**src/rtl/dafx_gain_ramp_pkg.sv**
```systemverilog
// Shared types and constants for the dafx gain ramp scheduler.
package dafx_gain_ramp_pkg;

  typedef enum logic [0:0] {
    IDLE_E   = 1'b0,
    UPDATE_E = 1'b1
  } ramp_state_t;

  localparam int OUTPUT_GAIN_CH_C    = 0;
  localparam int CHANNEL_GAIN_0_CH_C = 1;
  localparam int CHANNEL_GAIN_1_CH_C = 2;
  localparam int CHANNEL_GAIN_2_CH_C = 3;

  // Unity gain in Q format with q_bits fractional bits.
  function automatic logic [31:0] UNITY_GAIN_C(input int unsigned q_bits);
    return 32'd1 << q_bits;
  endfunction

endpackage

```
**src/rtl/dafx_gain_step_unit.sv**
```systemverilog
// Combinational one-channel ramp step: moves current toward target by at most step.
module dafx_gain_step_unit #(
  parameter int GAIN_WIDTH_P = 24,
  parameter int STEP_WIDTH_P = 16
) (
  input  logic [GAIN_WIDTH_P-1:0] current,
  input  logic [GAIN_WIDTH_P-1:0] target,
  input  logic [STEP_WIDTH_P-1:0] step,
  output logic [GAIN_WIDTH_P-1:0] next
);

  localparam int DW = GAIN_WIDTH_P + 1;

  logic signed [DW-1:0]       diff;
  logic        [DW-1:0]       mag;
  logic        [DW-1:0]       step_d;
  logic        [GAIN_WIDTH_P-1:0] step_g;

  assign diff   = $signed({1'b0, target}) - $signed({1'b0, current});
  assign mag    = diff[DW-1] ? DW'(-diff) : DW'(diff);
  assign step_d = DW'(step);
  assign step_g = GAIN_WIDTH_P'(step);

  // Snap when within one step, so the result never passes the target.
  always_comb begin
    if (step == '0 || mag <= step_d) next = target;
    else if (!diff[DW-1])            next = current + step_g;
    else                             next = current - step_g;
  end

endmodule

```
**src/rtl/dafx_gain_ramp_scheduler.sv**
```systemverilog
// Time-multiplexed gain ramp scheduler between the register slave and mixer.
// Optional overrun counter: define DAFX_GAIN_RAMP_OVERRUN_CNT_EN.
module dafx_gain_ramp_scheduler
  import dafx_gain_ramp_pkg::*;
#(
  parameter int N_CHANNELS_P = 4,
  parameter int GAIN_WIDTH_P = 24,
  parameter int Q_BITS_P     = 12,
  parameter int STEP_WIDTH_P = 16
) (
  input  logic                                 clk,
  input  logic                                 rst,
  input  logic                                 sample_tick,
  input  logic                                 cr_ramp_enable,
  input  logic [STEP_WIDTH_P-1:0]              cr_ramp_step,
  input  logic [N_CHANNELS_P*GAIN_WIDTH_P-1:0] cr_target_gain,
  input  logic                                 cmd_clear_overrun,
  output logic [N_CHANNELS_P*GAIN_WIDTH_P-1:0] gain_out,
  output logic [N_CHANNELS_P-1:0]              ramp_busy,
  output logic                                 ramp_done,
  output logic                                 sr_overrun,
  output logic [15:0]                          sr_overrun_count
);

  localparam int IDX_W = (N_CHANNELS_P > 1) ? $clog2(N_CHANNELS_P) : 1;
  localparam logic [GAIN_WIDTH_P-1:0] UNITY_C = GAIN_WIDTH_P'(UNITY_GAIN_C(Q_BITS_P));
  localparam logic [IDX_W-1:0]        LAST_C  = IDX_W'(N_CHANNELS_P - 1);

  ramp_state_t                                 state;
  logic [IDX_W-1:0]                            chan_idx;
  logic [N_CHANNELS_P-1:0][GAIN_WIDTH_P-1:0]   gain_q, tgt, gain_nxt;
  logic [N_CHANNELS_P-1:0]                     busy_nxt;
  logic [GAIN_WIDTH_P-1:0]                     step_next;
  logic                                        tick_drop;

  assign tgt       = cr_target_gain;
  assign gain_out  = gain_q;
  assign tick_drop = sample_tick && (state == UPDATE_E);

  dafx_gain_step_unit #(
    .GAIN_WIDTH_P (GAIN_WIDTH_P),
    .STEP_WIDTH_P (STEP_WIDTH_P)
  ) u_step (
    .current (gain_q[chan_idx]),
    .target  (tgt[chan_idx]),
    .step    (cr_ramp_step),
    .next    (step_next)
  );

  // An in-flight pass always completes; bypass only takes over from idle.
  always_comb begin
    gain_nxt = gain_q;
    if (state == UPDATE_E)    gain_nxt[chan_idx] = step_next;
    else if (!cr_ramp_enable) gain_nxt = tgt;
    for (int c = 0; c < N_CHANNELS_P; c++) busy_nxt[c] = (gain_nxt[c] != tgt[c]);
  end

  always_ff @(posedge clk or posedge rst) begin
    if (rst) begin
      state     <= IDLE_E;
      chan_idx  <= '0;
      gain_q    <= {N_CHANNELS_P{UNITY_C}};
      ramp_busy <= '0;
      ramp_done <= 1'b0;
    end else begin
      gain_q    <= gain_nxt;
      ramp_busy <= busy_nxt;
      ramp_done <= (|ramp_busy) && !(|busy_nxt);
      case (state)
        IDLE_E: begin
          if (sample_tick && cr_ramp_enable) begin
            state    <= UPDATE_E;
            chan_idx <= '0;
          end
        end
        UPDATE_E: begin
          if (chan_idx == LAST_C) begin
            state    <= IDLE_E;
            chan_idx <= '0;
          end else begin
            chan_idx <= chan_idx + 1'b1;
          end
        end
        default: begin
          state    <= IDLE_E;
          chan_idx <= '0;
        end
      endcase
    end
  end

  // A dropped tick beats a simultaneous clear.
  always_ff @(posedge clk or posedge rst) begin
    if (rst)                    sr_overrun <= 1'b0;
    else if (tick_drop)         sr_overrun <= 1'b1;
    else if (cmd_clear_overrun) sr_overrun <= 1'b0;
  end

`ifdef DAFX_GAIN_RAMP_OVERRUN_CNT_EN
  logic [15:0] ovr_cnt;
  always_ff @(posedge clk or posedge rst) begin
    if (rst)                    ovr_cnt <= '0;
    else if (tick_drop)         ovr_cnt <= (ovr_cnt == 16'hFFFF) ? ovr_cnt : ovr_cnt + 16'd1;
    else if (cmd_clear_overrun) ovr_cnt <= '0;
  end
  assign sr_overrun_count = ovr_cnt;
`else
  assign sr_overrun_count = 16'd0;
`endif

endmodule

```
**config.mk**
```make
export PLATFORM = ihp-sg13g2
export DESIGN_NAME = dafx_gain_ramp_scheduler
export DESIGN_NICKNAME = d
export VERILOG_FILES = /design/src/rtl/dafx_gain_ramp_pkg.sv /design/src/rtl/dafx_gain_step_unit.sv /design/src/rtl/dafx_gain_ramp_scheduler.sv
export SDC_FILE = /design/constraint.sdc
export NUM_CORES = 1
export LEC_CHECK = 0
export ABC_AREA = 1
export BUFFER_PORTS_ARGS = -buffer_cell sg13g2_buf_2
export CELL_PAD_IN_SITES_DETAIL_PLACEMENT = 0
export CELL_PAD_IN_SITES_GLOBAL_PLACEMENT = 1
export CORE_ASPECT_RATIO = 1.25
export CORE_MARGIN = 35
export CORE_UTILIZATION = 40
export CTS_CLUSTER_DIAMETER = 120
export DETAILED_ROUTE_END_ITERATION = 10
export PLACE_DENSITY_LB_ADDON = 0.1
export SLEW_MARGIN = 20
export SYNTH_ARGS = -nofsm -noshare
export SYNTH_HDL_FRONTEND = slang
export SYNTH_SLANG_ARGS = --single-unit
```
**constraint.sdc**
```tcl
create_clock -name clk -period 4.6 [get_ports clk]
set_clock_uncertainty 0.1 [all_clocks]
set_input_delay 0.46 -clock clk [delete_from_list [all_inputs] [get_ports clk]]
set_output_delay 0.46 -clock clk [all_outputs]
set_load 0.1 [all_outputs]
```
==> insert_results.sql, run 1 <==
INSERT INTO impl_metrics (metric_group, metric, value, unit) VALUES
('timing', 'clock.fmax', '191', 'MHz'),
('placement', 'gp_congestion', '0.565', ''),
('die', 'start_util', '40.5', '%'),
('timing', 'slew_worst_pin', '470', 'ps'),
('timing', 'final_period_minus_worst_setup_slack', '5220', 'ps'),
('setup_path', 'most_common_cell_on_crit_path', 'sg13g2_nand2_2', ''),
('logic_synthesis', 'syn_inst', '1998', ''),
('setup_path', 'worst_ep_arrival_time', '5310', 'ps'),
('clock_network', 'cts.root.buffer_cell', 'sg13g2_buf_8', ''),
('finish', 'num-fill-cells', '3604', ''),
('die', 'core_area', '56600', 'um^2'),
('logic_synthesis', 'synth_seq_area_share', '22.4', '%'),
('logic_synthesis', 'netlist_area', '22900', 'um^2'),
('finish', 'num_antenna_cells', '0', ''),
('setup_path', 'cp.required', '4690', 'ps'),
('timing', 'fanout_violations', '1', ''),
('setup_path', 'crit_path_top_delay_cell', 'sg13g2_dfrbpq_2', ''),
('timing', 'timing_max_transition_violations_final', '0', ''),
('routing', 'drt-pass1-iter-count', '5', ''),
('min_path', 'hold_path.class', 'flip-flop to flip-flop', ''),
('finish', 'fraction_of_final_layout_cells_sized_beyond_drive_strength_1', '24.4', '%'),
('routing', 'dr.first_iter.drc_count', '1117', ''),
('timing', 'finalSetupViolCount', '15', ''),
('die', 'fp.dieArea', '96000', 'um^2'),
('logic_synthesis', 'netlist.area_leader.share', '22.4', '%'),
('global_routing', 'grt.metal2_usage', '29.0', '%'),
('status', 'violations', 'fanout limit, setup timing', ''),
('logic_synthesis', 'ys.warnings.count', '1', ''),
('status', 'status', 'complete, but fails checks', ''),
('die', 'taps', '0', ''),
('clock_network', 'max-clock-path-buffers', '2', ''),
('die', 'vertical_extent_of_the_die', '338', 'um'),
('timing', 'max_slew_margin', '81.3', '%'),
('placement', 'io_buffer_count', '218', ''),
('finish', 'area_delta_synth_final', '36.4', '%'),
('die', 'floorplan.io_pins', '235', ''),
('global_routing', 'track_usage', '10.7', '%'),
('global_routing', 'grt_util_metal4', '0.882', '%'),
('flow_run', 'drv.max_cap_violation_count', '0', ''),
('global_routing', 'grt_pass1_vias', '15700', ''),
('routing', 'via_count', '16600', ''),
('clock_network', 'worst_skew_pair.late_latency', '310', 'ps'),
('logic_synthesis', 'yosys_register_bits', '105', ''),
('clock_network', 'cts_tree', 'done', ''),
('clock_network', 'htree_levels', '4', ''),
('logic_synthesis', 'synth_area_leaders', 'sg13g2_dfrbpq_1 (22%), sg13g2_nand2_1 (13%), sg13g2_nand3_1 (7.7%), sg13g2_nand2_2 (6.8%), sg13g2_a22oi_1 (6.5%)', ''),
('timing', 'timing.final.ws_setup', '-625', 'ps'),
('clock_network', 'tritoncts.num_buffers', '17', ''),
('setup_path', 'critical-path-max-stage-delay', '200', 'ps'),
('die', 'fp-row-count', '70', ''),
('global_routing', 'grt_max_degree', '17', ''),
('global_routing', 'grt_busiest_layer', 'Metal2', ''),
('logic_synthesis', 'yosysUniqueCellTypes', '41', ''),
('timing', 'final_hold_viol_count', '0', ''),
('die', 'die_width', '284', 'um'),
('clock_network', 'numClockSinks', '105', ''),
('placement', 'dp_slack', '-636', 'ps'),
('placement', 'detailedPlacementHpwl', '69.2', 'mm'),
('routing', 'routed_wire_length_per_instance', '27.7', 'um'),
('global_routing', 'first_pass_grt_wire_length', '116', 'mm'),
('global_routing', 'use_metal3', '14.5', '%'),
('setup_path', 'critical_path.max_fanout', '4', ''),
('logic_synthesis', 'postSynthAreaPerCell', '11.5', 'um^2'),
('setup_path', 'cp-start-kind', 'flip-flop', ''),
('routing', 'drt.antenna.violating_nets', '0', ''),
('timing', 'final_min_period_over_clock_period', '114', '%'),
('global_routing', 'grt_overflow_total', '0', ''),
('timing', 'rsz0062_at_grt', 'true', ''),
('routing', 'drt_drc_violations_left', '0', ''),
('setup_path', 'worstSetupEndpointType', 'flip-flop', ''),
('clock_network', 'clkSlewWorstSetupHoldPaths', '30', 'ps'),
('routing', 'vias_per_cell', '5.67', ''),
('routing', 'finalWirelength', '81.2', 'mm'),
('finish', 'total_number_of_nets_in_the_final_design', '3046', ''),
('global_routing', 'initial_antenna_violation_count', '0', ''),
('setup_path', 'critPathKind', 'flip-flop to flip-flop', ''),
('logic_synthesis', 'yosys.area.top_type', 'sg13g2_dfrbpq_1', '');
-- registers in the layout, indices dropped and copies added (netlist names) --
signal	flops
chan_idx	2
gain_out	96
state	1
ramp_busy	4
sr_overrun	1
ramp_done	1
-- cell usage in the layout, fill, tap and decap left out, types with 11 or more instances in the layout --
master           instances
sg13g2_tielo            16
sg13g2_xnor2_1          83
sg13g2_and3_1           19
sg13g2_buf_1           680
sg13g2_buf_16           19
sg13g2_buf_4            29
sg13g2_xor2_1           29
sg13g2_nor2_1          117
sg13g2_nor2_2           65
sg13g2_buf_2           289
sg13g2_a21oi_1          50
sg13g2_dfrbpq_1        103
sg13g2_nand2b_1         82
sg13g2_a221oi_1         16
sg13g2_o21ai_1         112
sg13g2_a22oi_1         138
sg13g2_nor2b_2          11
sg13g2_nand2_1         334
sg13g2_nand2_2         215
sg13g2_nor2b_1          27
sg13g2_nand2b_2         23
sg13g2_inv_1           187
sg13g2_nand3_1         194
sg13g2_buf_8            37
-- cell type report --
cell class | count | area [um^2] | area share [%]
Inverter | 195 | 1150 | 3.68
Sequential cell | 105 | 5150 | 16.5
Clock buffer | 17 | 749 | 2.40
Clock inverter | 7 | 38.1 | 0.122
Timing Repair Buffer | 1037 | 8960 | 28.7
Multi-Input combinational cell | 1557 | 15100 | 48.3
Tie cell | 16 | 116 | 0.371
-- cells by family (layout without fill, tap and decap cells) --
family	Yosys count	count (layout)	synth area share (%)
buffers and inverters	335	1256	13.2
other	1	16	0.0317
flip-flops	105	105	22.4
XOR/XNOR	112	112	7.09
AO/OA/AOI/OAI	320	320	14.2
multiplexers	4	4	0.317
AND/OR/NAND/NOR	1121	1121	42.7
-- worst max-delay path: cells and delay by family, from the launching register on --
| kind | cells | cell delay [ps] |
|---|---|---|
| AOI/OAI and AO/OA | 3 | 330 |
| DFF | 1 | 200 |
| xor gates and xnor gates | 2 | 250 |
| and+or+nand+nor | 40 | 3060 |
| buffers and inverters | 16 | 1150 |
-- cell usage after synthesis --
cell type             number
sg13g2_inv_4               4
sg13g2_nand3b_1            3
sg13g2_xnor2_1            83
sg13g2_and3_2              2
sg13g2_nor2b_2             6
sg13g2_and2_2              1
sg13g2_and2_1             10
sg13g2_inv_2               8
sg13g2_nand2b_1           83
sg13g2_nor2_1            139
sg13g2_inv_16              1
sg13g2_nand2_2           144
sg13g2_buf_1              69
sg13g2_or2_1               1
sg13g2_tielo               1
sg13g2_nor3_1              7
sg13g2_o21ai_1           112
sg13g2_a21o_1              1
sg13g2_dlygate4sd2_1       2
sg13g2_nor2_2             43
sg13g2_inv_8               2
sg13g2_nor3_2              3
sg13g2_nand4_1             4
sg13g2_buf_2              18
sg13g2_xor2_1             29
sg13g2_mux2_1              4
sg13g2_buf_8              19
sg13g2_nand2_1           405
sg13g2_inv_1             180
sg13g2_a21oi_1            51
sg13g2_and3_1             21
sg13g2_a22oi_1           138
sg13g2_a221oi_1           16
sg13g2_dfrbpq_1          105
sg13g2_a21oi_2             2
sg13g2_nand2b_2           22
sg13g2_nor2b_1            32
sg13g2_nand3_1           194
sg13g2_nor4_1              1
sg13g2_buf_16              9
sg13g2_buf_4              23
-- worst paths after layout --
| check | start | endpoint | slack (ps) | depth (start not counted) |
|---|---|---|---|---|
| worst min register to register | sr_overrun$_DFFE_PP0P_ | sr_overrun$_DFFE_PP0P_ | 190 | 2 |
| worst min-delay path | sr_overrun$_DFFE_PP0P_ | sr_overrun$_DFFE_PP0P_ | 190 | 2 |
| max in group asynchronous | rst | gain_out[53]$_DFF_PP0_ | 2970 | 6 |
| worst max-delay path | chan_idx[1]$_DFFE_PP0P_ | ramp_done$_DFF_PP0_ | -620 | 61 |
| worst max register to register | chan_idx[1]$_DFFE_PP0P_ | ramp_done$_DFF_PP0_ | -620 | 61 |
| min in group asynchronous | rst | gain_out[47]$_DFF_PP0_ | 420 | 2 |
-- repair_timing --
| item | in CTS | in global routing |
|---|---|---|
| endpoints found under the setup margin | 29 | 52 |
| hold buffers | 0 | 0 |
| pin swaps | 72 | 92 |
| setup buffers | 107 | 48 |
| gates resized for setup | 76 | 96 |
-- per-stage QoR --
step	hold WS [ps]	instance area (um^2)	setup TNS [ps]	instances	util (%)
detailed placement	186	28700	-5300	2783	50.7
finish	192	31300	-3540	2934	55.2
global placement	179	28700	-3380	2783	50.7
floorplan	253	23000	0	2013	-
CTS	167	30700	-2750	2910	54.1
global route	179	31300	-20260	2934	55.2
-- layer usage --
metal / part of all wire, % / vias up / wire length (um)
Metal5: 0.091 / - / 74
Metal4: 8.6 / 10 / 7010
Metal3: 38 / 753 / 30600
Metal2: 54 / 7462 / 43500
Metal1: - / 8408 / -
Power of run 1 is left out: the tool's default activity adds up to more than one toggle a clock period on the data nets, which glitch-free logic cannot reach.
==> inputs of run 2 (changes only) <==
Settings changed: CORE_UTILIZATION 40 to 48.
Clock period 4.6 ns to 6.75 ns, I/O delays scaled along.
==> insert_results.sql, run 2 (synthesis gave the netlist of run 1 again) <==
INSERT INTO impl_metrics (metric_group, metric, value, unit) VALUES
('finish', 'area_delta_synth_final', '8.62', '%'),
('min_path', 'startpoint_of_the_worst_hold_path', 'sr_overrun$_DFFE_PP0P_', ''),
('global_routing', 'track_usage', '10.8', '%'),
('global_routing', 'grt_pass1_vias', '13200', ''),
('clock_network', 'worst_skew_pair.late_latency', '300', 'ps'),
('setup_path', 'crit_start', 'chan_idx[1]$_DFFE_PP0P_', ''),
('placement', 'io_buffer_count', '218', ''),
('flow_run', 'drv.max_cap_violation_count', '0', ''),
('die', 'die_width', '265', 'um'),
('setup_path', 'cp-start-kind', 'flip-flop', ''),
('setup_path', 'worstReg2RegStart', 'chan_idx[1]$_DFFE_PP0P_', ''),
('setup_path', 'worstSetupEndpointType', 'flip-flop', ''),
('global_routing', 'grt_busiest_layer', 'Metal2', ''),
('routing', 'routed_wire_length_per_instance', '31.7', 'um'),
('setup_path', 'reg2reg_to', 'ramp_done$_DFF_PP0_', ''),
('global_routing', 'grt_util_metal4', '1.45', '%'),
('timing', 'final_min_period_over_clock_period', '88.4', '%'),
('timing', 'max_slew_margin', '80.9', '%'),
('routing', 'finalWirelength', '71.3', 'mm'),
('global_routing', 'grt_overflow_total', '0', ''),
('clock_network', 'clkSlewWorstSetupHoldPaths', '30', 'ps'),
('setup_path', 'crit_path_top_delay_cell', 'sg13g2_buf_1', ''),
('min_path', 'hold_path.class', 'flip-flop to flip-flop', ''),
('die', 'vertical_extent_of_the_die', '314', 'um'),
('timing', 'fanout_violations', '1', ''),
('setup_path', 'most_common_cell_on_crit_path', 'sg13g2_nand2_2', ''),
('clock_network', 'htree_levels', '4', ''),
('setup_path', 'r2r.worst_path.cells', '55', ''),
('routing', 'drt.antenna.violating_nets', '0', ''),
('finish', 'most_frequent_standard_cell_in_the_layout_excluding_fill_and_tap_cells', 'sg13g2_nand2_1', ''),
('setup_path', 'critical_path.max_fanout', '8', ''),
('routing', 'drt_drc_violations_left', '0', ''),
('placement', 'dp_cells', '2224', ''),
('timing', 'totalNegativeSetupSlack', '0', 'ps'),
('global_routing', 'first_pass_grt_wire_length', '100', 'mm'),
('min_path', 'worst_hold_path.num_cells', '2', ''),
('clock_network', 'cts_tree', 'done', ''),
('timing', 'clock.fmax', '168', 'MHz'),
('finish', 'total_number_of_nets_in_the_final_design', '2362', ''),
('die', 'taps', '0', ''),
('timing', 'final_hold_viol_count', '0', ''),
('routing', 'vias_per_cell', '6.40', ''),
('clock_network', 'max-clock-path-buffers', '2', ''),
('status', 'violations', 'fanout limit', ''),
('routing', 'dr.first_iter.drc_count', '1136', ''),
('die', 'floorplan.io_pins', '235', ''),
('finish', 'fraction_of_final_layout_cells_sized_beyond_drive_strength_1', '21.1', '%'),
('placement', 'gp_congestion', '0.584', ''),
('setup_path', 'slack_of_the_worst_reg_to_reg_path', '780', 'ps'),
('die', 'core_area', '46500', 'um^2'),
('setup_path', 'critical-path-max-stage-delay', '260', 'ps'),
('clock_network', 'cts_repair_resize_count', '0', ''),
('clock_network', 'tritoncts.num_buffers', '17', ''),
('clock_network', 'numClockSinks', '105', ''),
('status', 'status', 'complete, but fails checks', ''),
('timing', 'slew_worst_pin', '480', 'ps'),
('timing', 'finalSetupViolCount', '0', ''),
('clock_network', 'cts.root.buffer_cell', 'sg13g2_buf_8', ''),
('finish', 'largest_reg_flops', '96', ''),
('timing', 'final_period_minus_worst_setup_slack', '5970', 'ps'),
('setup_path', 'critPathKind', 'flip-flop to flip-flop', ''),
('setup_path', 'cp.required', '6840', 'ps'),
('routing', 'via_count', '14400', ''),
('placement', 'detailedPlacementHpwl', '61.9', 'mm'),
('finish', 'final_cell_mix', 'sg13g2_nand2_1 (405), sg13g2_buf_2 (218), sg13g2_nand3_1 (194)', ''),
('global_routing', 'grt_max_degree', '17', ''),
('die', 'fp-row-count', '63', ''),
('finish', 'postLayoutCellArea', '24900', 'um^2'),
('finish', 'num-fill-cells', '2958', ''),
('placement', 'placement_cell_area', '24100', 'um^2'),
('die', 'fp.dieArea', '83500', 'um^2'),
('finish', 'num_antenna_cells', '0', ''),
('routing', 'drt-pass1-iter-count', '5', ''),
('global_routing', 'grt.metal2_usage', '27.9', '%'),
('finish', 'layout.cells.non_filler', '2250', ''),
('timing', 'rsz0062_at_grt', 'false', ''),
('die', 'start_util', '49.3', '%'),
('timing', 'timing_max_transition_violations_final', '0', ''),
('setup_path', 'worst_ep_arrival_time', '6050', 'ps'),
('global_routing', 'initial_antenna_violation_count', '0', ''),
('global_routing', 'use_metal3', '15.3', '%'),
('min_path', 'hold_path_end', 'sr_overrun$_DFFE_PP0P_', '');
run 2: changes by cell type in the layout (fill, tap and decap cells not counted), sizes merged:
cell  change
buf     -684
run 2: repair_timing:
action | in CTS | in global routing
endpoints found under the hold margin | 0 | 0
endpoints found under the setup margin | 0 | 2
hold buffers | 0 | 0
setup buffers | 0 | 2
run 2: cell type report:
class / count / area (um^2) / share of cell area, %
clock inverter: 7 / 38.1 / 0.153
tie: 16 / 116 / 0.466
sequential: 105 / 5140 / 20.7
inverter: 195 / 1150 / 4.63
clock buffer: 17 / 749 / 3.01
multi-input combinational: 1557 / 14700 / 59.2
timing repair buffer: 353 / 2960 / 11.9
run 2: per-stage QoR:
stage | hold slack, ps | util [%] | worst slack, ps
floorplan | 253 | - | 2120
global placement | 182 | 51.8 | 797
detailed placement | 188 | 51.8 | 588
CTS | 196 | 53.5 | 565
global route | 215 | 53.5 | 116
finish | 194 | 53.5 | 784
run 2: layer usage:
layer	wire [um]	share of wire, %	vias up
Metal1	-	-	7025
Metal2	36000	50	6604
Metal3	28000	39	758
Metal4	7280	10	8
Metal5	69	0.097	-
run 2: worst max-delay path: cells and delay by family, from the launching register on:
family                    cells  cell delay, ps
and+or+nand+nor              39            3170
buffers and inverters        10            1640
AOI/OAI and AO/OA             4             490
xor gates and xnor gates      2             240
DFF                           1             220
run 2: worst max-delay path by stage:
stage	end	depth (start not counted)
6_report	ramp_done$_DFF_PP0_	55
5_1_grt	ramp_done$_DFF_PP0_	45
4_1_cts	ramp_done$_DFF_PP0_	55
3_5_place_dp	ramp_done$_DFF_PP0_	55
3_3_place_gp	ramp_done$_DFF_PP0_	56
2_1_floorplan	ramp_done$_DFF_PP0_	59
Power of run 2 is left out for the same reason.
==> inputs of run 3 (changes only) <==
Settings changed: MAX_ROUTING_LAYER set to Metal4.
==> insert_results.sql, run 3 (synthesis gave the netlist of run 1 again) <==
INSERT INTO impl_metrics (metric_group, metric, value, unit) VALUES
('routing', 'route.layer.metal2.wl', '36.0', 'mm'),
('setup_path', 'slack_of_the_worst_reg_to_reg_path', '780', 'ps'),
('timing', 'final_hold_viol_count', '0', ''),
('finish', 'num-fill-cells', '2958', ''),
('placement', 'io_buffer_count', '218', ''),
('clock_network', 'tritoncts.num_buffers', '17', ''),
('finish', 'most_frequent_standard_cell_in_the_layout_excluding_fill_and_tap_cells', 'sg13g2_nand2_1', ''),
('die', 'die_width', '265', 'um'),
('die', 'fp.dieArea', '83500', 'um^2'),
('timing', 'rsz0062_at_grt', 'false', ''),
('timing', 'clock.fmax', '168', 'MHz'),
('placement', 'gp_congestion', '0.732', ''),
('global_routing', 'initial_antenna_violation_count', '0', ''),
('global_routing', 'track_usage', '14.9', '%'),
('clock_network', 'cts_tree', 'done', ''),
('timing', 'totalNegativeSetupSlack', '0', 'ps'),
('global_routing', 'grt_max_degree', '17', ''),
('setup_path', 'worstSetupEndpointType', 'flip-flop', ''),
('global_routing', 'grt_overflow_total', '0', ''),
('clock_network', 'numClockSinks', '105', ''),
('routing', 'wl_metal3', '28.2', 'mm'),
('placement', 'detailedPlacementHpwl', '61.9', 'mm'),
('setup_path', 'critical_path.max_fanout', '8', ''),
('clock_network', 'cts_repair_resize_count', '0', ''),
('die', 'taps', '0', ''),
('routing', 'vias_per_cell', '6.40', ''),
('placement', 'placement_cell_area', '24100', 'um^2'),
('die', 'fp-row-count', '63', ''),
('timing', 'timing_max_transition_violations_final', '0', ''),
('routing', 'drt_drc_violations_left', '0', ''),
('flow_run', 'drv.max_cap_violation_count', '0', ''),
('finish', 'total_number_of_nets_in_the_final_design', '2362', ''),
('global_routing', 'grt_util_metal4', '1.64', '%'),
('setup_path', 'crit_start', 'chan_idx[1]$_DFFE_PP0P_', ''),
('routing', 'routed_wire_length_per_instance', '31.8', 'um'),
('clock_network', 'max-clock-path-buffers', '2', ''),
('timing', 'max_slew_margin', '79.1', '%'),
('finish', 'fraction_of_final_layout_cells_sized_beyond_drive_strength_1', '21.1', '%'),
('setup_path', 'worstReg2RegStart', 'chan_idx[1]$_DFFE_PP0P_', ''),
('finish', 'sequential_cell_area', '5140', 'um^2'),
('status', 'status', 'complete, but fails checks', ''),
('setup_path', 'worst_ep_arrival_time', '6050', 'ps'),
('setup_path', 'critPathKind', 'flip-flop to flip-flop', ''),
('global_routing', 'grt.metal2_usage', '27.7', '%'),
('die', 'floorplan.io_pins', '235', ''),
('setup_path', 'r2r.worst_path.cells', '55', ''),
('status', 'violations', 'fanout limit', ''),
('global_routing', 'use_metal3', '15.3', '%'),
('setup_path', 'most_common_cell_on_crit_path', 'sg13g2_nand2_2', ''),
('timing', 'fanout_violations', '1', ''),
('global_routing', 'grt_pass1_vias', '13300', ''),
('clock_network', 'worst_skew_pair.late_latency', '300', 'ps'),
('clock_network', 'clkSlewWorstSetupHoldPaths', '30', 'ps'),
('global_routing', 'grt_busiest_layer', 'Metal2', ''),
('min_path', 'startpoint_of_the_worst_hold_path', 'sr_overrun$_DFFE_PP0P_', ''),
('setup_path', 'critical_path.n_buffers_inverters', '10', ''),
('setup_path', 'worst_path_dominant_cell_family', 'simple AND/OR/NAND/NOR gates', ''),
('routing', 'drt-pass1-iter-count', '5', ''),
('timing', 'finalSetupViolCount', '0', ''),
('setup_path', 'crit_path_top_delay_cell', 'sg13g2_buf_1', ''),
('clock_network', 'cts.root.buffer_cell', 'sg13g2_buf_8', ''),
('min_path', 'worst_hold_path.num_cells', '2', ''),
('die', 'core_area', '46500', 'um^2'),
('setup_path', 'cp.required', '6840', 'ps'),
('setup_path', 'reg2reg_to', 'ramp_done$_DFF_PP0_', ''),
('finish', 'area_delta_synth_final', '8.62', '%'),
('routing', 'drt.antenna.violating_nets', '0', ''),
('routing', 'route.metal4.wl', '7.32', 'mm'),
('routing', 'dr.first_iter.drc_count', '1120', ''),
('finish', 'final_cell_mix', 'sg13g2_nand2_1 (405), sg13g2_buf_2 (218), sg13g2_nand3_1 (194)', ''),
('routing', 'via_count', '14400', ''),
('finish', 'postLayoutCellArea', '24900', 'um^2'),
('routing', 'finalWirelength', '71.4', 'mm'),
('die', 'start_util', '49.3', '%'),
('setup_path', 'critical-path-max-stage-delay', '260', 'ps'),
('placement', 'dp_slack', '588', 'ps'),
('min_path', 'hold_path.class', 'flip-flop to flip-flop', ''),
('min_path', 'hold_path_end', 'sr_overrun$_DFFE_PP0P_', ''),
('timing', 'final_period_minus_worst_setup_slack', '5970', 'ps'),
('global_routing', 'first_pass_grt_wire_length', '101', 'mm'),
('timing', 'final_min_period_over_clock_period', '88.4', '%'),
('timing', 'timing.final.ws_setup', '783', 'ps'),
('setup_path', 'cp-start-kind', 'flip-flop', ''),
('finish', 'largest_reg_flops', '96', ''),
('die', 'vertical_extent_of_the_die', '314', 'um'),
('finish', 'multiInputGateArea', '14700', 'um^2'),
('clock_network', 'htree_levels', '4', ''),
('finish', 'num_antenna_cells', '0', ''),
('timing', 'slew_worst_pin', '525', 'ps'),
('setup_path', 'cp.depth', '55', '');
-- run 3: metrics by stage --
step | hold WS [ps] | utilization [%] | instances
after CTS | 196 | 53.5 | 2248
final | 194 | 53.5 | 2250
after detailed placement | 188 | 51.8 | 2224
after global routing | 215 | 53.5 | 2250
after floorplan | 253 | - | 2013
after global placement | 182 | 51.8 | 2224
-- run 3: layout make-up --
class	count	area share (%)
Clock buffer	17	3.01
Tie cell	16	0.466
Clock inverter	7	0.153
Timing Repair Buffer	353	11.9
Multi-Input combinational cell	1557	59.2
Sequential cell	105	20.7
Inverter	195	4.63
-- run 3: worst max-delay path by stage --
stage / end / slack (ps)
2_1_floorplan: ramp_done$_DFF_PP0_ / 2120
4_1_cts: ramp_done$_DFF_PP0_ / 570
6_report: ramp_done$_DFF_PP0_ / 780
5_1_grt: ramp_done$_DFF_PP0_ / 120
3_5_place_dp: ramp_done$_DFF_PP0_ / 590
3_3_place_gp: ramp_done$_DFF_PP0_ / 800
-- run 3: what timing repair did --
action                                  in CTS  in global routing
hold buffers                                 0                  0
setup buffers                                0                  2
endpoints found under the setup margin       0                  2
endpoints found under the hold margin        0                  0
-- run 3: worst min-delay path, delay by kind of cell (launching register included) --
family	cells	cell delay, ps
buffers and inverters	1	30
AOI/OAI and AO/OA	1	50
DFF	1	180
-- run 3: layer usage --
| metal | vias to the layer above | share of wire (%) |
|---|---|---|
| Metal1 | 7018 | - |
| Metal2 | 6636 | 50 |
| Metal3 | 747 | 39 |
| Metal4 | 0 | 10 |
| Metal5 | - | 0 |
Power of run 3 is left out for the same reason.
